## src/rtl/alu_pkg.sv

```systemverilog
// Shared definitions for the ALU command sequencer: ALU mode and opcode
// encodings plus the sequencer state type.
package alu_pkg;

   // ALU mode select
   localparam logic MODE_ARITH = 1'b0;
   localparam logic MODE_LOGIC = 1'b1;

   // Arithmetic-mode opcodes
   localparam logic [2:0] OP_ADD  = 3'b000;
   localparam logic [2:0] OP_SBB  = 3'b001;
   localparam logic [2:0] OP_MOV  = 3'b010;
   localparam logic [2:0] OP_SUB  = 3'b011;
   localparam logic [2:0] OP_INC  = 3'b100;
   localparam logic [2:0] OP_DEC  = 3'b101;
   localparam logic [2:0] OP_ADDI = 3'b110;

   // Logic-mode opcodes
   localparam logic [2:0] OP_AND  = 3'b000;
   localparam logic [2:0] OP_OR   = 3'b001;
   localparam logic [2:0] OP_XOR  = 3'b010;
   localparam logic [2:0] OP_NOT  = 3'b011;
   localparam logic [2:0] OP_SHL  = 3'b101;

   // Sequencer states
   typedef enum logic [1:0] {
      IDLE   = 2'd0,
      SETTLE = 2'd1,
      RESP   = 2'd2
   } seq_state_t;

endpackage

```

## src/rtl/alu_cmd_decode.sv

```systemverilog
// Combinational legality check of a {mode, opsel} command pair.
module alu_cmd_decode (
   input  logic       mode,
   input  logic [2:0] opsel,
   output logic       legal
);
   import alu_pkg::*;

   // Flag the opcodes the downstream ALU actually implements
   always_comb begin
      // NOTE: default assigned first so every path drives legal and no latch is inferred.
      legal = 1'b0;
      if (mode == MODE_ARITH) begin
         case (opsel)
            OP_ADD, OP_SBB, OP_MOV, OP_SUB,
            OP_INC, OP_DEC, OP_ADDI: legal = 1'b1;
            default:                 legal = 1'b0;
         endcase
      end else begin
         case (opsel)
            OP_AND, OP_OR, OP_XOR,
            OP_NOT, OP_SHL:          legal = 1'b1;
            default:                 legal = 1'b0;
         endcase
      end
   end

endmodule

```

## src/rtl/alu_op_sequencer.sv

```systemverilog
// Command front-end for the combinational ALU: accepts one operation,
// drives registered operands, waits a settle window, captures the result
// with flags and hands it out over a valid/ready response port.
module alu_op_sequencer #(
   parameter int WIDTH         = 32,
   parameter int SETTLE_CYCLES = 1,
   parameter int CNT_W         = 16
) (
   input  logic             clk,
   input  logic             rst_n,
   input  logic             cmd_valid,
   output logic             cmd_ready,
   input  logic [WIDTH-1:0] cmd_a,
   input  logic [WIDTH-1:0] cmd_b,
   input  logic             cmd_cin,
   input  logic             cmd_mode,
   input  logic [2:0]       cmd_opsel,
   input  logic             cmd_chain,
   output logic [WIDTH-1:0] alu_a,
   output logic [WIDTH-1:0] alu_b,
   output logic             alu_cin,
   output logic             alu_mode,
   output logic [2:0]       alu_opsel,
   input  logic [WIDTH-1:0] alu_output1,
   input  logic             alu_cout,
   output logic             rsp_valid,
   input  logic             rsp_ready,
   output logic [WIDTH-1:0] rsp_data,
   output logic             rsp_cout,
   output logic             rsp_zero,
   output logic             rsp_neg,
   output logic             rsp_err,
   output logic [CNT_W-1:0] op_count
);
   import alu_pkg::*;

   // Settle counter is 4 bits wide, enough for a window of up to 15 clocks
   localparam logic [3:0] SETTLE_INIT = 4'(SETTLE_CYCLES);

   seq_state_t       state;
   logic [3:0]       cnt;
   logic [WIDTH-1:0] last_result;
   logic             cmd_legal;

   alu_cmd_decode u_decode (
      .mode  (cmd_mode),
      .opsel (cmd_opsel),
      .legal (cmd_legal)
   );

   // Handshake flags come straight from the state register
   assign cmd_ready = (state == IDLE);
   assign rsp_valid = (state == RESP);

   // Sequencer: accept, settle, capture, then hold the response until taken
   always_ff @(posedge clk or negedge rst_n) begin
      if (!rst_n) begin
         // NOTE: non-blocking assignments throughout so every register updates from pre-edge values.
         state       <= IDLE;
         cnt         <= '0;
         last_result <= '0;
         alu_a       <= '0;
         alu_b       <= '0;
         alu_cin     <= 1'b0;
         alu_mode    <= 1'b0;
         alu_opsel   <= '0;
         rsp_data    <= '0;
         rsp_cout    <= 1'b0;
         rsp_zero    <= 1'b0;
         rsp_neg     <= 1'b0;
         rsp_err     <= 1'b0;
         op_count    <= '0;
      end else begin
         case (state)
            IDLE: begin
               if (cmd_valid) begin
                  if (cmd_legal) begin
                     alu_a     <= cmd_chain ? last_result : cmd_a;
                     alu_b     <= cmd_b;
                     alu_cin   <= cmd_cin;
                     alu_mode  <= cmd_mode;
                     alu_opsel <= cmd_opsel;
                     cnt       <= SETTLE_INIT;
                     state     <= SETTLE;
                  end else begin
                     // Illegal opcode: leave the ALU drive untouched, report an error
                     rsp_data  <= '0;
                     rsp_cout  <= 1'b0;
                     rsp_zero  <= 1'b0;
                     rsp_neg   <= 1'b0;
                     rsp_err   <= 1'b1;
                     state     <= RESP;
                  end
               end
            end
            SETTLE: begin
               if (cnt == 4'd1) begin
                  rsp_data    <= alu_output1;
                  rsp_cout    <= alu_mode ? 1'b0 : alu_cout;
                  rsp_zero    <= (alu_output1 == '0);
                  rsp_neg     <= alu_output1[WIDTH-1];
                  rsp_err     <= 1'b0;
                  last_result <= alu_output1;
                  cnt         <= '0;
                  state       <= RESP;
               end else begin
                  cnt <= cnt - 4'd1;
               end
            end
            RESP: begin
               if (rsp_ready) begin
                  op_count <= op_count + CNT_W'(1);
                  state    <= IDLE;
               end
            end
            default: state <= IDLE;
         endcase
      end
   end

endmodule
```

## config.mk

```make
export PLATFORM = ihp-sg13g2
export DESIGN_NAME = alu_op_sequencer
export DESIGN_NICKNAME = d
export VERILOG_FILES = /design/src/rtl/alu_pkg.sv /design/src/rtl/alu_cmd_decode.sv /design/src/rtl/alu_op_sequencer.sv
export SDC_FILE = /design/constraint.sdc
export NUM_CORES = 1
export LEC_CHECK = 0
export ABC_AREA = 1
export ABC_CLOCK_PERIOD_IN_PS = 1400
export BUFFER_PORTS_ARGS = -buffer_cell sg13g2_buf_2
export CORE_UTILIZATION = 46
export CTS_BUF_LIST = sg13g2_buf_4 sg13g2_buf_8 sg13g2_buf_16
export CTS_CLUSTER_DIAMETER = 40
export DETAILED_ROUTE_END_ITERATION = 6
export PLACE_DENSITY = 0.75
export SETUP_SLACK_MARGIN = 0.5
export SYNTH_ARGS = -nofsm -noshare
export SYNTH_HDL_FRONTEND = slang
export SYNTH_HIERARCHICAL = 1
export SYNTH_SLANG_ARGS = --single-unit
export TNS_END_PERCENT = 20
```

## constraint.sdc

```tcl
create_clock -name clk -period 1.4 [get_ports clk]
set_input_delay 0.07 -clock clk [delete_from_list [all_inputs] [get_ports clk]]
set_output_delay 0.07 -clock clk [all_outputs]
set_load 0.02 [all_outputs]
```

==> impl_metrics.yaml, run 1 <==
clock_tree:
  tritoncts.num_buffers: 49
  tritoncts: "done"
  root_buffer: "sg13g2_buf_8"
  clock_path_buffers: 3
  htree_num_levels: 5
  worstSkewPairLatency_ns: 0.37
  clock_sinks: 158
  clk_transition_reported_paths_ns: 0.03
timing:
  pins_over_their_fanout_limit: 1
  hold_slack_ns: 0.0722
  skew_ns: 0.00654
  hold_viol: 0
  post-route-period-util_pct: 95.0
  timing.final.crit_period_ns: 1.33
  maxSlewViolCount: 0
  tightest_slew_ns: 0.338
  worst_slack_ns: 0.0700
  rsz0062_at_grt: "yes"
  timing.slew.headroom_pct: 86.5
  fin_tns_setup_ns: 0
  finalSetupViolCount: 0
  clock.fmax_ghz: 0.752
power_and_ir_drop:
  static-leakage-power_nw: 609
  cellPowerDensity_mw_per_mm2: 1060
  irDropWorstVdd_mv: 11.4
critical_path:
  ff2ff_path_depth: 15
  crit_path_max_fanout: 2
  critical_path.cell_chain: "inv_8 > nand2_2 > nor2_2 > nand4_1 > buf_1 > buf_1 > buf_1 > buf_1 > buf_1 > buf_1 > buf_1 > buf_2 > inv_2 > a21oi_2 > nor2_2"
  startpoint_type: "register"
  max_stage_delay_ns: 0.20
  cpMostUsedCell: "sg13g2_buf_1"
  worstPathArrival_ns: 1.58
  critical-path-slowest-cell: "sg13g2_dfrbpq_2"
  setup.worst_path.end_class: "register"
  worst_ep_required_time_ns: 1.65
  worstSetupPathType: "register to register"
synthesis:
  yosys_warnings: 4
  seq_area_frac_synth_pct: 65.0
  mappedNetlistArea_mm2: 0.0119
  synth_common_cells: "158 x sg13g2_dfrbpq_1, 83 x sg13g2_inv_1, 75 x sg13g2_nor2_1, 74 x sg13g2_o21ai_1, 41 x sg13g2_nand2_1"
  largest_family_of_logic_cells_by_synthesized_area: "compound AO/OA/AOI/OAI gates"
  syn_inst: 619
  synth_compound_area_share_pct: 12.3
  synth.mux.area_fraction_pct: 5.48
  post_synth_and_or_nand_nor_area_fraction_pct: 10.1
  synthesis.nets: 726
  post_synth_main_area_contributors: "sg13g2_dfrbpq_1 65%, sg13g2_o21ai_1 5.6%, sg13g2_mux2_1 5.5%"
  synth_top_area_cell: "sg13g2_dfrbpq_1"
  synthXorXnorAreaFrac_pct: 1.34
  prevailing_post_synth_register_cell: "sg13g2_dfrbpq_1"
  post-synth-top-count-cell: "sg13g2_dfrbpq_1"
  avg_synthesized_cell_area_um2: 19.3
  yosysUniqueCellTypes: 22
  fraction_of_synthesized_cell_area_taken_by_the_top_area_cell_type_pct: 65.0
  count_of_state_elements_after_synthesis: 158
floorplan:
  die_height_um: 196
  start_util_pct: 46.8
  row_count: 42
  chipWidth_um: 196
  design.portCount: 230
  well_tap_count: 0
  core_area_mm2: 0.0255
  floorplan_die_area_mm2: 0.0384
global_routing:
  grt_pass1_vias: 6373
  grt_antenna_before_repair: 0
  global_route_total_overflow: 0
  gr-usage-all-layers_pct: 10.7
  largest_net_degree_at_the_start_of_global_routing: 17
  wire_length_of_the_first_global_routing_pass_mm: 46.9
finish:
  area.growth.synth_to_final_pct: 62.9
  finalCoreUtilization_pct: 76.3
  finish.net_count: 1216
  post_route_cells_drive_above_1_share_pct: 36.6
  num_antenna_cells: 0
  fillerInstances: 928
  design_area_mm2: 0.0194
drt:
  firstDrtPassIters: 4
  remaining_drcs: 0
  detailedRoute.firstIterationViolations: 414
  wire_per_inst_um: 29.2
  avgViaCountPerCell: 5.65
  finalWirelength_mm: 32.4
  postRouteAntennaNets: 0
  routed-via-count: 6275
place:
  port_buffers: 229
  place_congestion: 0.579
  post_dp_cell_area_mm2: 0.0145
  post-place-ws_ns: 0.0548
  hpwl_mm: 21.0
status:
  failed_checks: "max-fanout violations"
  status: "complete, but fails checks"
worst_hold_path:
  hold_class: "input pin to register"
  whs_path_depth: 5
run:
  max-cap-violations: 0
-- area by class of cell --
type                    count  area, um^2  area share [%]
clock inverters             4        21.8           0.112
clock buffers              49        1500            7.75
multi-input cells         346        3700            19.1
inverters                  84         481            2.48
repair buffers            470        5950            30.7
flip-flops and latches    158        7750            39.9
-- sequential cells by signal (all words and copies together), names as in the netlist --
signal       flops
cnt              4
op_count        16
rsp_neg          1
alu_cin          1
rsp_cout         1
alu_opsel        3
last_result     32
rsp_data        31
alu_b           32
rsp_zero         1
state            2
alu_a           32
alu_mode         1
rsp_err          1
-- routing by layer --
layer,global-route usage (%),wire (um),vias up
Metal5,0,0,-
Metal4,0,990,0
Metal3,15.6,13100,176
Metal2,28.7,18300,2953
Metal1,-,-,3146
-- worst max-delay path, delay by kind of cell (launching register included) --
| kind | cells | cell delay, ns |
|---|---|---|
| buf+inv | 10 | 0.62 |
| simple gates | 4 | 0.34 |
| flops | 1 | 0.20 |
| compound gates | 1 | 0.06 |
-- where the power goes --
group | switching [mW] | internal (mW) | total (mW)
Clock | 1.50 | 3.39 | 4.89
Sequential | 0.678 | 8.79 | 9.47
Combinational | 3.04 | 3.12 | 6.16
Total | 5.22 | 15.3 | 20.5
-- what timing repair did --
action,in CTS,in global routing
hold buffers,104,0
pin swaps,9,49
resized for setup,36,142
endpoints found under the setup margin,153,157
setup buffers,31,16
hold endpoints to repair,138,0
-- final timing paths --
kind	slack (ns)	start	to
max	0.07	state[0]	op_count[7]
min	0.07	alu_output1[2]	rsp_zero
max reg2reg	0.07	state[0]	op_count[7]
min reg2reg	0.29	op_count[15]	op_count[15]
max in group asynchronous	0.88	rst_n	rsp_neg
min in group asynchronous	0.13	rst_n	alu_b[4]
-- layout by cell type (no fill, tap or decap), types with 6 or more instances in the layout --
cell,synthesis,routed
sg13g2_buf_2,0,239
sg13g2_dfrbpq_1,158,152
sg13g2_dlygate4sd3_1,0,104
sg13g2_inv_1,83,83
sg13g2_buf_1,31,78
sg13g2_o21ai_1,74,74
sg13g2_nor2_1,75,67
sg13g2_buf_8,0,61
sg13g2_nand2_2,1,37
sg13g2_mux2_1,36,36
sg13g2_a21oi_1,40,36
sg13g2_a21o_1,34,34
sg13g2_buf_16,0,34
sg13g2_nor2_2,2,10
sg13g2_nor4_1,10,8
sg13g2_xnor2_1,7,7
sg13g2_dfrbpq_2,0,6
-- metrics by stage --
stage	total power [mW]	std cells
floorplan	11.9	619
global placement	13.9	907
detailed placement	14.0	907
CTS	19.4	1095
global route	21.3	1111
finish	20.5	1111
-- cell families after synthesis --
logic type,Yosys count
buf+inv,115
mux,36
compound gates,148
simple gates,151
xor+xnor,11
flops,158
Note: power is estimated with default switching activity, not from simulation.
==> run 2: changes to the inputs <==
CELL_PAD_IN_SITES_DETAIL_PLACEMENT = 1   (was unset)
CELL_PAD_IN_SITES_GLOBAL_PLACEMENT = 2   (was unset)
CORE_UTILIZATION = 30   (was 46)
==> run 2 against run 1 <==
  * Clock power is 1% higher
  * Core utilization is 27 points lower
  * Non-clock buffer count is 13 lower
  * Cell count is 1.2% lower
  * Die area is 43% higher
  * The run still ends with max-fanout violations unresolved
  * Largest cell class unchanged
  * Critical path type unchanged
  * Via count is 6.3% lower
==> impl_metrics.yaml, run 2 (synthesis gave the netlist of run 1 again) <==
floorplan:
  well_tap_count: 0
  row_count: 52
  die_height_um: 234
  floorplan_die_area_mm2: 0.0549
  core_area_mm2: 0.0391
  start_util_pct: 30.5
  design.portCount: 230
  chipWidth_um: 234
finish:
  finalCoreUtilization_pct: 49.4
  num_antenna_cells: 0
  largest_registers: "alu_a (32), alu_b (32), last_result (32)"
  area.growth.synth_to_final_pct: 62.0
  layout_commonest_cell: "sg13g2_buf_2"
  most_used_cells_in_the_layout_excluding_fill_and_tap_cells: "254 x sg13g2_buf_2, 152 x sg13g2_dfrbpq_1, 106 x sg13g2_dlygate4sd3_1"
  design_area_mm2: 0.0193
  finish.net_count: 1203
  post_route_cells_drive_above_1_share_pct: 38.3
global_routing:
  wire_length_of_the_first_global_routing_pass_mm: 47.5
  largest_net_degree_at_the_start_of_global_routing: 17
  global_route_total_overflow: 0
  grt_pass1_vias: 6504
  gr-usage-all-layers_pct: 7.67
  grt_antenna_before_repair: 0
critical_path:
  worstPathArrival_ns: 1.59
  critical_path.cell_chain: "inv_8 > nand2_2 > nor2_2 > nand4_1 > nor3_2 > nand3_1 > nor3_2 > nand3_1 > xnor2_1"
  startpoint_type: "register"
  worstSetupPathType: "register to register"
  worst_ep_required_time_ns: 1.65
  critical-path-slowest-cell: "sg13g2_dfrbpq_2"
  max_stage_delay_ns: 0.21
  setup.worst_path.end_class: "register"
  crit_path_max_fanout: 4
  r2r_slack_ns: 0.06
power_and_ir_drop:
  switchingPower_mw: 5.22
  irDropWorstVdd_mv: 15.9
  static-leakage-power_nw: 1330
  cellPowerDensity_mw_per_mm2: 1050
  power.combinational.fraction_pct: 28.9
  pwr-share-clk_pct: 24.4
  power.switching_fraction_pct: 25.8
  power.share.sequential_pct: 46.6
  power.internal_mw: 15.0
status:
  status: "complete, but fails checks"
  failed_checks: "max-fanout violations"
timing:
  finalSetupViolCount: 0
  worst_slack_ns: 0.0635
  skew_ns: 0.00580
  hold_viol: 0
  tightest_slew_ns: 0.267
  pins_over_their_fanout_limit: 1
  timing.slew.headroom_pct: 89.4
  rsz0062_at_grt: "yes"
  timing.final.crit_period_ns: 1.34
  clock.fmax_ghz: 0.748
  maxSlewViolCount: 0
  hold_slack_ns: 0.0225
  post-route-period-util_pct: 95.5
drt:
  detailedRoute.firstIterationViolations: 238
  wire_per_inst_um: 30.1
  firstDrtPassIters: 4
  remaining_drcs: 0
  postRouteAntennaNets: 0
  finalWirelength_mm: 33.0
  routed-via-count: 5879
  avgViaCountPerCell: 5.35
clock_tree:
  clock_path_buffers: 3
  root_buffer: "sg13g2_buf_8"
  tritoncts: "done"
  clk_transition_reported_paths_ns: 0.03
  htree_num_levels: 5
  clock_sinks: 158
  tritoncts.num_buffers: 49
  worstSkewPairLatency_ns: 0.37
place:
  post-place-ws_ns: 0.0753
  post_dp_cell_area_mm2: 0.0146
  port_buffers: 229
  hpwl_mm: 23.6
  place_congestion: 0.523
worst_hold_path:
  hold_class: "input pin to register"
run:
  max-cap-violations: 0
[run 2: cell count changes in the layout (fill, tap and decap cells not counted), sizes merged]
cell	before	now
dlygate4sd3	104	106
buf	415	400
[run 2: routing by layer]
layer	wire [um]	share of wire, %	GRT usage (%)	vias to the layer above
Metal5	0	0	0	-
Metal2	18000	55	18.7	2698
Metal3	14600	44	12.4	58
Metal4	466	1.4	0.254	0
Metal1	-	-	-	3123
[run 2: layout make-up]
| type | count | area [um^2] |
|---|---|---|
| Inverter | 84 | 479 |
| Sequential cell | 158 | 7750 |
| Multi-Input combinational cell | 346 | 3790 |
| Timing Repair Buffer | 457 | 5760 |
| Clock buffer | 49 | 1500 |
| Fill cell | 2500 | 19700 |
| Clock inverter | 4 | 21.8 |
[run 2: final timing paths]
check,startpoint,endpoint,cells past startpoint
max,state[0],op_count[15],9
min,alu_output1[27],rsp_zero,5
max reg2reg,state[0],op_count[15],9
min reg2reg,alu_a[30],alu_a[30],2
max in group asynchronous,rst_n,alu_b[5],4
min in group asynchronous,rst_n,alu_opsel[2],2
[run 2: per-stage QoR]
stage | instances | power [mW] | TNS, ns
after floorplan | 619 | 11.9 | -0.0614
after global placement | 915 | 14.0 | 0
after detailed placement | 915 | 14.1 | 0
after CTS | 1087 | 19.4 | 0
after global routing | 1098 | 21.2 | -0.333
final | 1098 | 20.2 | 0
[run 2: timing repair]
action / CTS / global route
hold buffers: 106 / 0
setup endpoints to repair: 152 / 158
setup buffers: 13 / 11
pin swaps: 7 / 27
gates resized for setup: 19 / 140
hold endpoints to repair: 141 / 0
[run 2: power groups by stage]
stage                     registers (mW)  clock network [mW]  logic, mW
final                               9.45                4.94       5.86
after global routing                9.60                5.23       6.33
after CTS                           9.41                5.00       5.03
after detailed placement            9.45                   0       4.67
after global placement              9.41                   0       4.63
after floorplan                     10.1                   0       1.76
[run 2: critical path: cells and delay by family (launching register included)]
family        cells  cell delay, ns
simple gates      7            0.89
flops             1            0.21
xor+xnor          1            0.10
buf+inv           1            0.03
